===== src/rtl/dram_ser_pkg.sv =====
// Shared types and constants for the DRAM write-data serialization controller.
package dram_ser_pkg;

    // Controller states: waiting for a request, waiting for a word, shifting a word out.
    typedef enum logic [1:0] {
        IDLE  = 2'd0,
        FETCH = 2'd1,
        SHIFT = 2'd2
    } state_t;

    // Requester indices.
    localparam int REQ_HOST  = 0;
    localparam int REQ_TRAIN = 1;

    // Default geometry: byte-wide words, bursts of up to 16 words.
    localparam int DEF_WIDTH = 8;
    localparam int DEF_BL_W  = 4;

endpackage


===== src/rtl/dram_rr_arb2.sv =====
// Two-way round-robin arbiter. The grant is combinational from req and the
// pointer; the pointer moves past the winner only when advance is high.
module dram_rr_arb2 (
    input  logic       clk,
    input  logic       rst_b,
    input  logic [1:0] req,
    input  logic       advance,
    output logic [1:0] gnt
);

    logic rr_ptr_q;
    logic rr_ptr_d;

    // Pick the single requester, or the pointed-to one when both ask.
    always_comb begin
        gnt = 2'b00;
        case (req)
            2'b01:   gnt = 2'b01;
            2'b10:   gnt = 2'b10;
            2'b11:   gnt = rr_ptr_q ? 2'b10 : 2'b01;
            default: gnt = 2'b00;
        endcase
    end

    // After a grant the other requester gets priority.
    assign rr_ptr_d = gnt[0];

    // Pointer update; reset gives requester 0 priority.
    always_ff @(posedge clk or negedge rst_b) begin
        if (!rst_b) begin
            rr_ptr_q <= 1'b0;
        end else if (advance && (|gnt)) begin
            rr_ptr_q <= rr_ptr_d;
        end
    end

endmodule


===== src/rtl/dram_wr_ser_ctrl.sv =====
// Write-data serialization controller for one DQ lane. Arbitrates bursts
// between the host path (requester 0) and the training engine (requester 1),
// pulls words over valid/ready and loads an external LSB-first PISO, with a
// registered sideband (ser_valid/ser_first/ser_owner) aligned to its output.
// Optional build macro DRAM_WR_SER_STALL_CNT_EN adds a saturating stall_cnt
// output counting mid-burst underflow cycles.
module dram_wr_ser_ctrl
    import dram_ser_pkg::*;
#(
    parameter int WIDTH = DEF_WIDTH,
    parameter int BL_W  = DEF_BL_W
) (
    input  logic             clk,
    input  logic             rst_b,
    input  logic [1:0]       req_valid,
    input  logic [BL_W-1:0]  req_len0,
    input  logic [BL_W-1:0]  req_len1,
    output logic [1:0]       req_gnt,
    input  logic [1:0]       wr_valid,
    input  logic [WIDTH-1:0] wr_data0,
    input  logic [WIDTH-1:0] wr_data1,
    output logic [1:0]       wr_ready,
    output logic             piso_load,
    output logic [WIDTH-1:0] piso_data,
    output logic             ser_valid,
    output logic             ser_first,
    output logic             ser_owner,
`ifdef DRAM_WR_SER_STALL_CNT_EN
    output logic [15:0]      stall_cnt,
`endif
    output logic             busy
);

    localparam int CNT_W = $clog2(WIDTH);

    state_t            state_q;
    logic              owner_q;
    logic [BL_W-1:0]   words_left_q;
    logic [CNT_W-1:0]  bit_cnt_q;
    logic              first_pend_q;
    logic [1:0]        req_gnt_q;
    logic              ser_valid_q;
    logic              ser_first_q;
    logic              busy_q;

    logic [1:0]        arb_gnt;
    logic              last_bit;
    logic              owner_valid;

    dram_rr_arb2 u_arb (
        .clk     (clk),
        .rst_b   (rst_b),
        .req     (req_valid),
        .advance (state_q == IDLE),
        .gnt     (arb_gnt)
    );

    assign last_bit    = (bit_cnt_q == CNT_W'(WIDTH - 1));
    assign owner_valid = owner_q ? wr_valid[REQ_TRAIN] : wr_valid[REQ_HOST];

    // Ready goes only to the burst owner: while fetching, or on the last bit
    // of a word when more words remain so the next one loads without a gap.
    always_comb begin
        wr_ready = 2'b00;
        case (state_q)
            FETCH: wr_ready[owner_q] = 1'b1;
            SHIFT: if (last_bit && (words_left_q != '0)) wr_ready[owner_q] = 1'b1;
            default: wr_ready = 2'b00;
        endcase
    end

    assign piso_load = (|wr_ready) && owner_valid;
    assign piso_data = piso_load ? (owner_q ? wr_data1 : wr_data0) : '0;

    // Main FSM with registered grant and sideband outputs. words_left holds
    // len from grant; the first load keeps it, every later load decrements.
    always_ff @(posedge clk or negedge rst_b) begin
        if (!rst_b) begin
            state_q      <= IDLE;
            owner_q      <= 1'b0;
            words_left_q <= '0;
            bit_cnt_q    <= '0;
            first_pend_q <= 1'b0;
            req_gnt_q    <= 2'b00;
            ser_valid_q  <= 1'b0;
            ser_first_q  <= 1'b0;
            busy_q       <= 1'b0;
        end else begin
            req_gnt_q   <= 2'b00;
            ser_first_q <= 1'b0;
            case (state_q)
                IDLE: begin
                    if (|arb_gnt) begin
                        req_gnt_q    <= arb_gnt;
                        owner_q      <= arb_gnt[1];
                        words_left_q <= arb_gnt[1] ? req_len1 : req_len0;
                        first_pend_q <= 1'b1;
                        busy_q       <= 1'b1;
                        state_q      <= FETCH;
                    end
                end
                FETCH: begin
                    if (piso_load) begin
                        bit_cnt_q   <= '0;
                        ser_valid_q <= 1'b1;
                        state_q     <= SHIFT;
                        if (first_pend_q) begin
                            first_pend_q <= 1'b0;
                            ser_first_q  <= 1'b1;
                        end else begin
                            words_left_q <= words_left_q - BL_W'(1);
                        end
                    end
                end
                SHIFT: begin
                    if (!last_bit) begin
                        bit_cnt_q <= bit_cnt_q + CNT_W'(1);
                    end else if (words_left_q == '0) begin
                        ser_valid_q <= 1'b0;
                        busy_q      <= 1'b0;
                        state_q     <= IDLE;
                    end else if (piso_load) begin
                        words_left_q <= words_left_q - BL_W'(1);
                        bit_cnt_q    <= '0;
                    end else begin
                        ser_valid_q <= 1'b0;
                        state_q     <= FETCH;
                    end
                end
                default: begin
                    ser_valid_q <= 1'b0;
                    busy_q      <= 1'b0;
                    state_q     <= IDLE;
                end
            endcase
        end
    end

    assign req_gnt   = req_gnt_q;
    assign ser_valid = ser_valid_q;
    assign ser_first = ser_first_q;
    assign ser_owner = owner_q;
    assign busy      = busy_q;

`ifdef DRAM_WR_SER_STALL_CNT_EN
    logic [15:0] stall_cnt_q;

    // Count FETCH cycles after the first word (underflow bubbles), saturating.
    always_ff @(posedge clk or negedge rst_b) begin
        if (!rst_b) begin
            stall_cnt_q <= 16'h0000;
        end else if ((state_q == FETCH) && !first_pend_q && (stall_cnt_q != 16'hFFFF)) begin
            stall_cnt_q <= stall_cnt_q + 16'h0001;
        end
    end

    assign stall_cnt = stall_cnt_q;
`endif

endmodule


===== config.mk =====
export PLATFORM = ihp-sg13g2
export DESIGN_NAME = dram_wr_ser_ctrl
export DESIGN_NICKNAME = d
export VERILOG_FILES = /design/src/rtl/dram_ser_pkg.sv /design/src/rtl/dram_rr_arb2.sv /design/src/rtl/dram_wr_ser_ctrl.sv
export SDC_FILE = /design/constraint.sdc
export NUM_CORES = 1
export LEC_CHECK = 0
export ABC_AREA = 1
export BUFFER_PORTS_ARGS = -buffer_cell sg13g2_buf_2
export CORE_MARGIN = 35
export CORE_UTILIZATION = 50
export CTS_CLUSTER_SIZE = 5
export DETAILED_ROUTE_END_ITERATION = 10
export GPL_TIMING_DRIVEN = 0
export PLACE_DENSITY = 0.92
export SETUP_SLACK_MARGIN = 0.1
export SLEW_MARGIN = 20
export SYNTH_ARGS = -nofsm -noshare
export SYNTH_HDL_FRONTEND = slang
export SYNTH_SLANG_ARGS = --single-unit

===== constraint.sdc =====
create_clock -name clk -period 1.42 [get_ports clk]
set_clock_uncertainty 0.15 [all_clocks]
set_input_delay 0.142 -clock clk [delete_from_list [all_inputs] [get_ports clk]]
set_output_delay 0.142 -clock clk [all_outputs]
set_load 0.02 [all_outputs]

==> results of run 1 <==
-- sequential cells by signal, summed over array words and instances (netlist names) --
name,count
words_left_q,4
u_arb.rr_ptr_q,1
bit_cnt_q,3
state_q,2
first_pend_q,1
busy,1
req_gnt,2
ser_valid,1
ser_owner,1
ser_first,1
-- synthesized netlist by cell type --
library cell      n  area, sq um
sg13g2_a21o_1     3         38.1
sg13g2_a21oi_1   16          145
sg13g2_a21oi_2    1         14.5
sg13g2_a22oi_1    2         21.7
sg13g2_buf_1      1         7.26
sg13g2_buf_2      1         9.07
sg13g2_dfrbpq_1  17          833
sg13g2_inv_1     18         98.0
sg13g2_inv_2      2         14.5
sg13g2_nand2_1   37          269
sg13g2_nand2_2    8         87.1
sg13g2_nand2b_1   2         18.1
sg13g2_nand3_1   14          127
sg13g2_nor2_1    12         87.1
sg13g2_nor2_2     4         43.5
sg13g2_nor2b_1    1         9.07
sg13g2_o21ai_1    9         81.6
sg13g2_or2_1      1         9.07
sg13g2_xor2_1     1         14.5
-- stage by stage --
step / cell area [sq um] / TNS, ps / hold WS, ps / cells
after floorplan: 1930 / 0 / 89.0 / 150
after global placement: 2340 / 0 / 126 / 196
after detailed placement: 2380 / -1080 / 132 / 201
after CTS: 2950 / -1140 / 25.7 / 245
after global routing: 3080 / -7110 / 50.1 / 254
final: 3080 / -5660 / 58.4 / 254
-- timing repair --
| action | in CTS | in global routing |
|---|---|---|
| resized for setup | 31 | 13 |
| endpoints found under the setup margin | 18 | 25 |
| pin swaps | 8 | 8 |
| hold endpoints to repair | 4 | 0 |
| hold buffers | 2 | 0 |
| setup buffers | 34 | 9 |
-- layer usage --
metal	routed length, um	share of wire
Metal4	1420	0.16
Metal3	4070	0.45
Metal2	3630	0.40
Metal5	8	0.00088
-- cells by family after synthesis --
logic type | synth area share
flip-flops | 0.432
buffers and inverters | 0.0669
AO/OA/AOI/OAI | 0.156
XOR/XNOR | 0.00753
AND/OR/NAND/NOR | 0.337
-- area by class of cell --
type | instances | area [sq um] | area share
Clock buffer | 5 | 45.4 | 0.0147
Multi-Input combinational cell | 111 | 1030 | 0.336
Sequential cell | 17 | 847 | 0.276
Clock inverter | 3 | 16.3 | 0.00531
Buffer | 2 | 30.8 | 0.0100
Inverter | 20 | 122 | 0.0395
Timing Repair Buffer | 96 | 980 | 0.319
-- where the power goes --
part           switching (mW)  total [mW]  internal, mW
clock                   0.134       0.211        0.0767
combinational            1.13        1.86         0.731
sequential              0.105        1.07         0.962
total                    1.37        3.14          1.77
-- worst paths after layout --
| path | slack (ps) | endpoint | start | depth (start not counted) |
|---|---|---|---|---|
| worst max-delay path | -370 | words_left_q[3] | words_left_q[0] | 16 |
| worst min-delay path | 60 | req_gnt[0] | req_valid[1] | 4 |
| worst max register to register | -370 | words_left_q[3] | words_left_q[0] | 16 |
| worst min register to register | 150 | words_left_q[2] | words_left_q[2] | 2 |
| max in group asynchronous | 160 | words_left_q[2] | rst_b | 4 |
| min in group asynchronous | 330 | words_left_q[0] | rst_b | 2 |
-- tightest hold or removal path: stages --
cell            delay, ps
sg13g2_buf_2           70
sg13g2_nand2_1         70
sg13g2_nand3_1         80
sg13g2_inv_1           40
==> flow_summary.json, run 1 <==
{
  "synthCells": 150,
  "drtAntennaViolNets": 0,
  "fin_nets": 283,
  "max_fanout_violation_count": 0,
  "grt_busiest_layer": "Metal2",
  "core_sq_um": 3510,
  "unrepaired_setup_endpoints_after_global_routing": "yes",
  "grt_max_degree": 9,
  "metal4_usage_grt": 0.00430,
  "grt-ovfl-total": 0,
  "period_minus_slack_ps": 1790,
  "path_cells": "nor2_2 -> nand3_1 -> buf_1 -> buf_1 -> buf_1 -> buf_1 -> buf_1 -> buf_1 -> buf_1 -> buf_1 -> buf_1 -> inv_1 -> nor2_1 -> a22oi_1 -> nand3_1 -> nand2_1",
  "synth_area_sq_um": 1930,
  "crit_path_end_kind": "flop",
  "initial_drc_count": 119,
  "tritoncts_num_sinks": 17,
  "synthesis.yosys.warnings": 1,
  "critPathSlowestCell": "sg13g2_dfrbpq_2",
  "post_route_cells_drive_above_1_share": 0.386,
  "io_buffer_count": 46,
  "critical_path_required_ps": 1350,
  "grt_first_pass_wirelength_um": 11200,
  "dr_total_vias": 1702,
  "cp-start-kind": "flop",
  "drt-vias-per-instance": 6.70,
  "outcome": "complete, but fails checks",
  "clkSlewWorstSetupHoldPaths_ps": 70,
  "timing_max_transition_violations_final": 0,
  "layout.core_utilization": 0.876,
  "critical_path_arrival_ps": 1720,
  "initial_antenna_violation_count": 0,
  "floorplan.tapcells": 0,
  "layout.cells.most_common_list": "sg13g2_buf_2 (45), sg13g2_buf_1 (44), sg13g2_nand2_1 (32)",
  "finalHoldViolations": 0,
  "setup_ws_ps": -371,
  "most_common_cell_after_layout_fill_and_taps_aside": "sg13g2_buf_2",
  "critical_path.max_fanout": 3,
  "layout-area-overhead-vs-synth_pct": 59.6,
  "cts_made_buffers": 5,
  "route.detailed.wl_per_inst_um": 35.9,
  "gp_routability_congestion": 0.609,
  "leakagePower_nw": 61.5,
  "pre_cts_slack_ps": -165,
  "fp.dieArea_sq_um": 17400,
  "clock_tree.buffer_depth": 2,
  "finalSetupViolations": 24,
  "critPathMaxStageDelay_ps": 200,
  "critical_path.most_common_cell": "sg13g2_buf_1",
  "via_count_of_the_first_global_routing_pass": 1454,
  "io-pin-count": 47,
  "floorplan.die.height_um": 132,
  "post_synthesis_net_count": 180,
  "critPathTopFamily": "buffers and inverters",
  "tritoncts": "built",
  "drv.max_cap_violation_count": 0,
  "post-route-drc-count": 0,
  "p_per_area_nw_per_um2": 1020,
  "min-delay-path-class": "in2reg",
  "detailedRoute.firstPassIterationCount": 4,
  "antenna-diode-count": 0,
  "synth_area_per_inst_sq_um": 12.8,
  "n_fill_cell": 101,
  "cp.buffers_inverters": 10,
  "worstSkewPairLatency_ps": 210,
  "h-tree-depth": 2,
  "grt_use_total": 0.0593,
  "hpwl_um": 4730,
  "synth_cell_types": 19,
  "report.power.total_mw": 3.14,
  "wirelength_um": 9130,
  "grt.metal3_usage": 0.0944,
  "ys_ff_latch": 17,
  "worstMarginPinSlew_ps": 297,
  "grtUsagemetal2": 0.144,
  "setup_crit_path_kind": "reg2reg",
  "rows": 15,
  "ys_seq_area_frac": 0.432,
  "fp.dieW_um": 132,
  "cts_root_buffer": "sg13g2_buf_2",
  "max_slew_margin": 0.881,
  "fin_crit_sh": 1.26,
  "violated_checks": "setup timing",
  "ir_drop_mv": 18.5,
  "initial_utilization": 0.549,
  "timing.fmax_ghz": 0.558
}
(Power assumes the default switching activity.)
==> run 2: changes to the inputs <==
- CORE_UTILIZATION: 50 -> 45
- PLACE_DENSITY: 0.92 -> 0.88
- clock period: 1.42 -> 1.5 ns (I/O delays scaled with it)
==> run 2 against run 1 <==
  * The flow still finishes with violations (setup timing)
  * Count of clock-buffer cells in the layout stayed put
  * Fmax is 2.8% higher
  * Sequential share of layout area shrank 1.6 points
  * Critical path depth unchanged
  * Setup slack gained 130 ps
  * Largest power group unchanged
  * Largest cell class is now non-clock buffers
  * Sequential power shrank 7%
==> flow_summary.json, run 2 (same netlist as run 1, synthesis figures left out) <==
{
  "outcome": "complete, but fails checks",
  "violated_checks": "setup timing",
  "crit_path_end_kind": "flop",
  "critical_path.max_fanout": 5,
  "number_of_stages_on_the_worst_setup_path": 16,
  "most_common_cell_after_layout_fill_and_taps_aside": "sg13g2_buf_1",
  "detailroute.wirelength.metal3_um": 3220,
  "dr_wl_metal4_um": 722,
  "floorplan.tapcells": 0,
  "hpwl_um": 4560,
  "cp.buffers_inverters": 6,
  "setup_ws_ps": -242,
  "fin_nets": 294,
  "cts_made_buffers": 5,
  "fp.dieW_um": 135,
  "grt_first_pass_wirelength_um": 9910,
  "grt_use_total": 0.0501,
  "min-delay-path-class": "in2reg",
  "routedLengthmetal2_um": 3410,
  "finalHoldViolations": 0,
  "tns_ps": -3670,
  "rows": 16,
  "io_buffer_count": 46,
  "report.power.total_mw": 2.98,
  "drv.max_cap_violation_count": 0,
  "tritoncts": "built",
  "period_minus_slack_ps": 1740,
  "post-route-drc-count": 0,
  "layout-area-overhead-vs-synth_pct": 69.3,
  "initial_utilization": 0.488,
  "ir_drop_mv": 9.59,
  "setup_crit_path_kind": "reg2reg",
  "drt-vias-per-instance": 5.74,
  "fp.dieArea_sq_um": 18300,
  "tritoncts_num_sinks": 17,
  "io-pin-count": 47,
  "timing_max_transition_violations_final": 0,
  "whs_path_depth": 4,
  "critPathSlowestCell": "sg13g2_dfrbpq_2",
  "power.net_switching_mw": 1.18,
  "grt_busiest_layer": "Metal2",
  "metal4_usage_grt": 0,
  "worstMarginPinSlew_ps": 265,
  "via_count_of_the_first_global_routing_pass": 1350,
  "antenna-diode-count": 0,
  "critical_path_required_ps": 1430,
  "detailedRoute.firstPassIterationCount": 4,
  "initial_antenna_violation_count": 0,
  "grtUsagemetal2": 0.128,
  "gp_routability_congestion": 0.603,
  "worstReg2RegStart": "bit_cnt_q[0]",
  "sw_frac_of_total": 0.395,
  "dr_total_vias": 1521,
  "p_per_area_nw_per_um2": 914,
  "clock_tree.buffer_depth": 2,
  "leakagePower_nw": 73.0,
  "clock_power_share": 0.063,
  "cell_internal_pwr_mw": 1.80,
  "critical_path.startpoint": "bit_cnt_q[0]",
  "power.share.combinational": 0.603,
  "cts_root_buffer": "sg13g2_buf_2",
  "wirelength_um": 7350,
  "worstSkewPairLatency_ps": 190,
  "grt-ovfl-total": 0,
  "initial_drc_count": 86,
  "critical_path.most_common_cell": "sg13g2_nand2_2",
  "drtAntennaViolNets": 0,
  "core_sq_um": 3950,
  "finalSetupViolations": 22,
  "h-tree-depth": 2,
  "critPathTopFamily": "simple AND/OR/NAND/NOR gates",
  "critPathMaxStageDelay_ps": 200,
  "floorplan.die.height_um": 135,
  "clkSlewWorstSetupHoldPaths_ps": 60,
  "ff2ff_path_depth": 16,
  "biggestRegsByFlops": "words_left_q x4, bit_cnt_q x3",
  "max_fanout_violation_count": 0,
  "timing.fmax_ghz": 0.574,
  "grt_max_degree": 9,
  "fin_crit_sh": 1.16,
  "route.detailed.wl_per_inst_um": 27.7,
  "critical_path_arrival_ps": 1670,
  "pwr-share-seq": 0.334,
  "layout.cells.most_common_list": "sg13g2_buf_1 (52), sg13g2_buf_2 (44), sg13g2_nand2_1 (25)",
  "cp-start-kind": "flop",
  "regMostFlops": "words_left_q",
  "unrepaired_setup_endpoints_after_global_routing": "yes",
  "max_slew_margin": 0.894,
  "path_cells": "nand2_2 -> nor2_2 -> nand3_1 -> nand2_2 -> nand3_1 -> buf_2 -> nand2_2 -> buf_1 -> buf_1 -> buf_2 -> buf_8 -> nand2_2 -> nand2_2 -> buf_1 -> nand3_1 -> nand2_1",
  "hp-start": "req_valid[1]",
  "post_route_cells_drive_above_1_share": 0.415,
  "grt.metal3_usage": 0.0776,
  "largest_register_ffs": 4
}
run 2: changes by cell type in the layout (fill, tap and decap cells not counted), sizes merged:
cell | previous run | this run
buf | 101 | 112
run 2: metal layers:
metal   vias to the layer above  share of wire
Metal5                        -              0
Metal4                        0          0.098
Metal3                      100           0.44
Metal2                      695           0.46
Metal1                      726              -
run 2: layout make-up:
| class | instances | area [sq um] |
|---|---|---|
| flip-flops and latches | 17 | 847 |
| multi-input cells | 111 | 1070 |
| repair buffers | 107 | 1130 |
| fillers | 168 | 686 |
| clock inverters | 3 | 16.3 |
| plain buffers | 2 | 30.8 |
| clock buffers | 5 | 45.4 |
| inverters | 20 | 118 |
run 2: through the flow:
step | utilization | setup WS, ps | std cells | instance area [sq um] | hold WS, ps
3_5_place_dp | 0.603 | -119 | 201 | 2380 | 131
5_1_grt | 0.826 | -346 | 265 | 3260 | 31.5
4_1_cts | 0.793 | -146 | 257 | 3130 | 35.4
3_3_place_gp | 0.594 | 29.3 | 196 | 2340 | 129
6_report | 0.826 | -242 | 265 | 3260 | 51.7
2_1_floorplan | - | 159 | 150 | 1930 | 97.0
run 2: power groups by stage:
stage	Sequential (mW)	Combinational, mW	Clock (mW)
after floorplan	1.01	0.691	0
after detailed placement	1.00	1.07	0
final	0.996	1.80	0.188
after global placement	0.991	1.02	0
after global routing	1.01	1.94	0.209
after CTS	0.981	1.58	0.185
run 2: worst register-to-register path: stages (launching register included):
cell and delay (ps):
sg13g2_dfrbpq_2 200, sg13g2_nand2_2 60, sg13g2_nor2_2 60, sg13g2_nand3_1 150, sg13g2_nand2_2 80, sg13g2_nand3_1 110
sg13g2_buf_2 110, sg13g2_nand2_2 40, sg13g2_buf_1 70, sg13g2_buf_1 60, sg13g2_buf_2 70, sg13g2_buf_8 70
sg13g2_nand2_2 110, sg13g2_nand2_2 90, sg13g2_buf_1 90, sg13g2_nand3_1 60, sg13g2_nand2_1 40
run 2: path summary, 6_finish.rpt:
check / to / slack [ps]
worst max-delay path: state_q[0] / -240
worst min-delay path: req_gnt[0] / 50
worst max register to register: state_q[0] / -240
worst min register to register: words_left_q[2] / 150
max in group asynchronous: busy / 240
min in group asynchronous: ser_valid / 360
run 2: timing repair:
item                                    CTS  global route
resized for setup                        44            17
hold buffers                              2             0
endpoints found under the setup margin   18            24
endpoints found under the hold margin     3             0
gates cloned                              0             0
pin swaps                                15            12
setup buffers                            46             8
==> run 3: changes to the inputs <==
- BUFFER_PORTS_ARGS: -buffer_cell sg13g2_buf_2 -> unset
- CORE_AREA: unset -> 35 35 98 101
- CORE_MARGIN: 35 -> unset
- CORE_UTILIZATION: 45 -> unset
- DIE_AREA: unset -> 0 0 133 136
- DONT_BUFFER_PORTS: unset -> 1
- PLACE_DENSITY: 0.88 -> 0.8
==> run 3 against run 2 <==
  * Critical endpoint is now state_q[1]
  * Die area fell by 1.4%
  * Flip-flop and latch count unchanged
  * Sequential share of layout area rose by 7.5 points
  * Clock power down 2%
  * Sequential power up 4%
  * Worst hold slack lost 46 ps
  * The run still ends with setup timing unresolved
  * Critical path depth grew 2
  * Highest routed layer unchanged
==> flow_summary.json, run 3 (same netlist as run 1, synthesis figures left out) <==
{
  "cts_root_buffer": "sg13g2_buf_2",
  "ir_drop_mv": 8.77,
  "grt_busiest_layer": "Metal2",
  "drv.max_cap_violation_count": 0,
  "report.power.total_mw": 2.53,
  "detailroute.wirelength.metal3_um": 2980,
  "post_route_cells_drive_above_1_share": 0.279,
  "period_minus_slack_ps": 1660,
  "timing.fmax_ghz": 0.602,
  "grt.metal3_usage": 0.0768,
  "critPathMaxStageDelay_ps": 200,
  "cts_made_buffers": 5,
  "tritoncts_num_sinks": 17,
  "setup_crit_path_kind": "reg2reg",
  "sequential_cell_area_sq_um": 847,
  "clkSlewWorstSetupHoldPaths_ps": 70,
  "drtAntennaViolNets": 0,
  "largest_register_ffs": 4,
  "min-delay-path-class": "in2reg",
  "grt_use_total": 0.0398,
  "critical_path_arrival_ps": 1580,
  "unrepaired_setup_endpoints_after_global_routing": "yes",
  "detailedRoute.firstPassIterationCount": 4,
  "initial_antenna_violation_count": 0,
  "hpwl_um": 4140,
  "tritoncts": "built",
  "clock_tree.buffer_depth": 2,
  "finalSetupViolations": 17,
  "most_common_cell_after_layout_fill_and_taps_aside": "sg13g2_buf_1",
  "timing_max_transition_violations_final": 0,
  "grt_max_degree": 18,
  "worstMarginPinSlew_ps": 260,
  "gp_routability_congestion": 0.587,
  "max_slew_margin": 0.896,
  "io-pin-count": 47,
  "cp.buffers_inverters": 8,
  "initial_utilization": 0.507,
  "fin_crit_sh": 1.11,
  "h-tree-depth": 2,
  "crit_path_end_kind": "flop",
  "dr_wl_metal4_um": 91,
  "wirelength_um": 5660,
  "cp-start-kind": "flop",
  "violated_checks": "setup timing",
  "setup_ws_ps": -160,
  "drt-vias-per-instance": 5.78,
  "critical_path.max_fanout": 3,
  "rows": 16,
  "routedLengthmetal2_um": 2580,
  "n_fill_cell": 199,
  "post-route-drc-count": 0,
  "core_sq_um": 3800,
  "fp.dieW_um": 133,
  "io_buffer_count": 0,
  "critical_path.most_common_cell": "sg13g2_buf_1",
  "critPathTopFamily": "simple AND/OR/NAND/NOR gates",
  "dr_total_vias": 1162,
  "antenna-diode-count": 0,
  "fin_nets": 230,
  "layout.cells.most_common_list": "sg13g2_buf_1 (34), sg13g2_nand2_1 (29), sg13g2_inv_1 (18)",
  "layout-area-overhead-vs-synth_pct": 31.4,
  "grt_first_pass_wirelength_um": 7680,
  "metal4_usage_grt": 0,
  "leakagePower_nw": 93.9,
  "route.detailed.wl_per_inst_um": 28.1,
  "finalHoldViolations": 0,
  "critPathSlowestCell": "sg13g2_dfrbpq_2",
  "biggestRegsByFlops": "words_left_q x4, bit_cnt_q x3",
  "p_per_area_nw_per_um2": 999,
  "via_count_of_the_first_global_routing_pass": 1088,
  "fp.dieArea_sq_um": 18100,
  "worstSkewPairLatency_ps": 190,
  "regMostFlops": "words_left_q",
  "outcome": "complete, but fails checks",
  "floorplan.die.height_um": 136,
  "floorplan.tapcells": 0,
  "max_fanout_violation_count": 0,
  "area_of_combinational_cells_with_multiple_inputs_sq_um": 1040,
  "pre_cts_slack_ps": -209,
  "critical_path_required_ps": 1420,
  "initial_drc_count": 43,
  "path_cells": "nor2_2 -> nand3_1 -> nand3_1 -> nand2_2 -> nand3_1 -> buf_1 -> buf_1 -> buf_1 -> buf_1 -> buf_1 -> buf_1 -> buf_1 -> buf_1 -> nand3_1 -> nand2_2 -> nand2_2 -> nand2_2 -> nand2_2",
  "grtUsagemetal2": 0.0829,
  "grt-ovfl-total": 0
}
## run 3: cell types whose count changed in the layout (fill, tap and decap cells not counted)
cell	before	now
sg13g2_buf_8	15	4
sg13g2_nor2_1	11	12
sg13g2_buf_2	44	8
sg13g2_nor2_2	5	4
sg13g2_nand2_1	25	29
sg13g2_nand2_2	20	16
sg13g2_dlygate4sd3_1	2	3
sg13g2_buf_1	52	34
sg13g2_a21oi_1	5	7
sg13g2_a21oi_2	12	10
## run 3: stage by stage
stage	TNS, ps	cell area, sq um	util	cells	hold slack (ps)
after floorplan	0	1930	-	150	97.0
after global placement	-240	1930	0.507	150	108
after detailed placement	-1380	1950	0.512	153	110
after CTS	-1370	2350	0.617	185	7.01
after global routing	-3750	2530	0.666	201	3.03
final	-1620	2530	0.666	201	5.41
## run 3: area by class of cell
| cell class | count | area share |
|---|---|---|
| multi-input combinational | 111 | 0.412 |
| clock inverter | 3 | 0.00645 |
| sequential | 17 | 0.335 |
| timing repair buffer | 43 | 0.170 |
| buffer | 2 | 0.0122 |
| clock buffer | 5 | 0.0179 |
| inverter | 20 | 0.0466 |
## run 3: where the power goes
| part | total (mW) | switching, mW | internal, mW |
|---|---|---|---|
| Sequential | 1.04 | 0.126 | 0.911 |
| Clock | 0.184 | 0.111 | 0.0724 |
| Combinational | 1.31 | 0.767 | 0.541 |
## run 3: layer usage
layer	share of wire	vias to the layer above
Metal1	-	596
Metal2	0.46	546
Metal3	0.53	20
Metal4	0.016	0
Metal5	0	-
## run 3: tightest hold or removal path: cells and delay by family
kind	cells	cell delay (ps)
AOI/OAI and AO/OA	1	50
and+or+nand+nor	3	120
## run 3: worst paths after layout
path	to	depth (start not counted)	from	slack [ps]
setup / recovery	state_q[1]	18	words_left_q[1]	-160
hold / removal	words_left_q[0]	4	req_len0[0]	5
setup reg to reg	state_q[1]	18	words_left_q[1]	-160
hold reg to reg	words_left_q[3]	2	words_left_q[3]	160
max in group asynchronous	ser_owner	3	rst_b	270
min in group asynchronous	state_q[0]	1	rst_b	350
## run 3: timing repair
action / 4_1_cts / 5_1_grt
endpoints found under the hold margin: 19 / 0
setup buffers: 21 / 14
gates resized for setup: 26 / 14
hold buffers: 3 / 0
cloned: 0 / 0
setup endpoints to repair: 17 / 20
pin swaps: 8 / 10
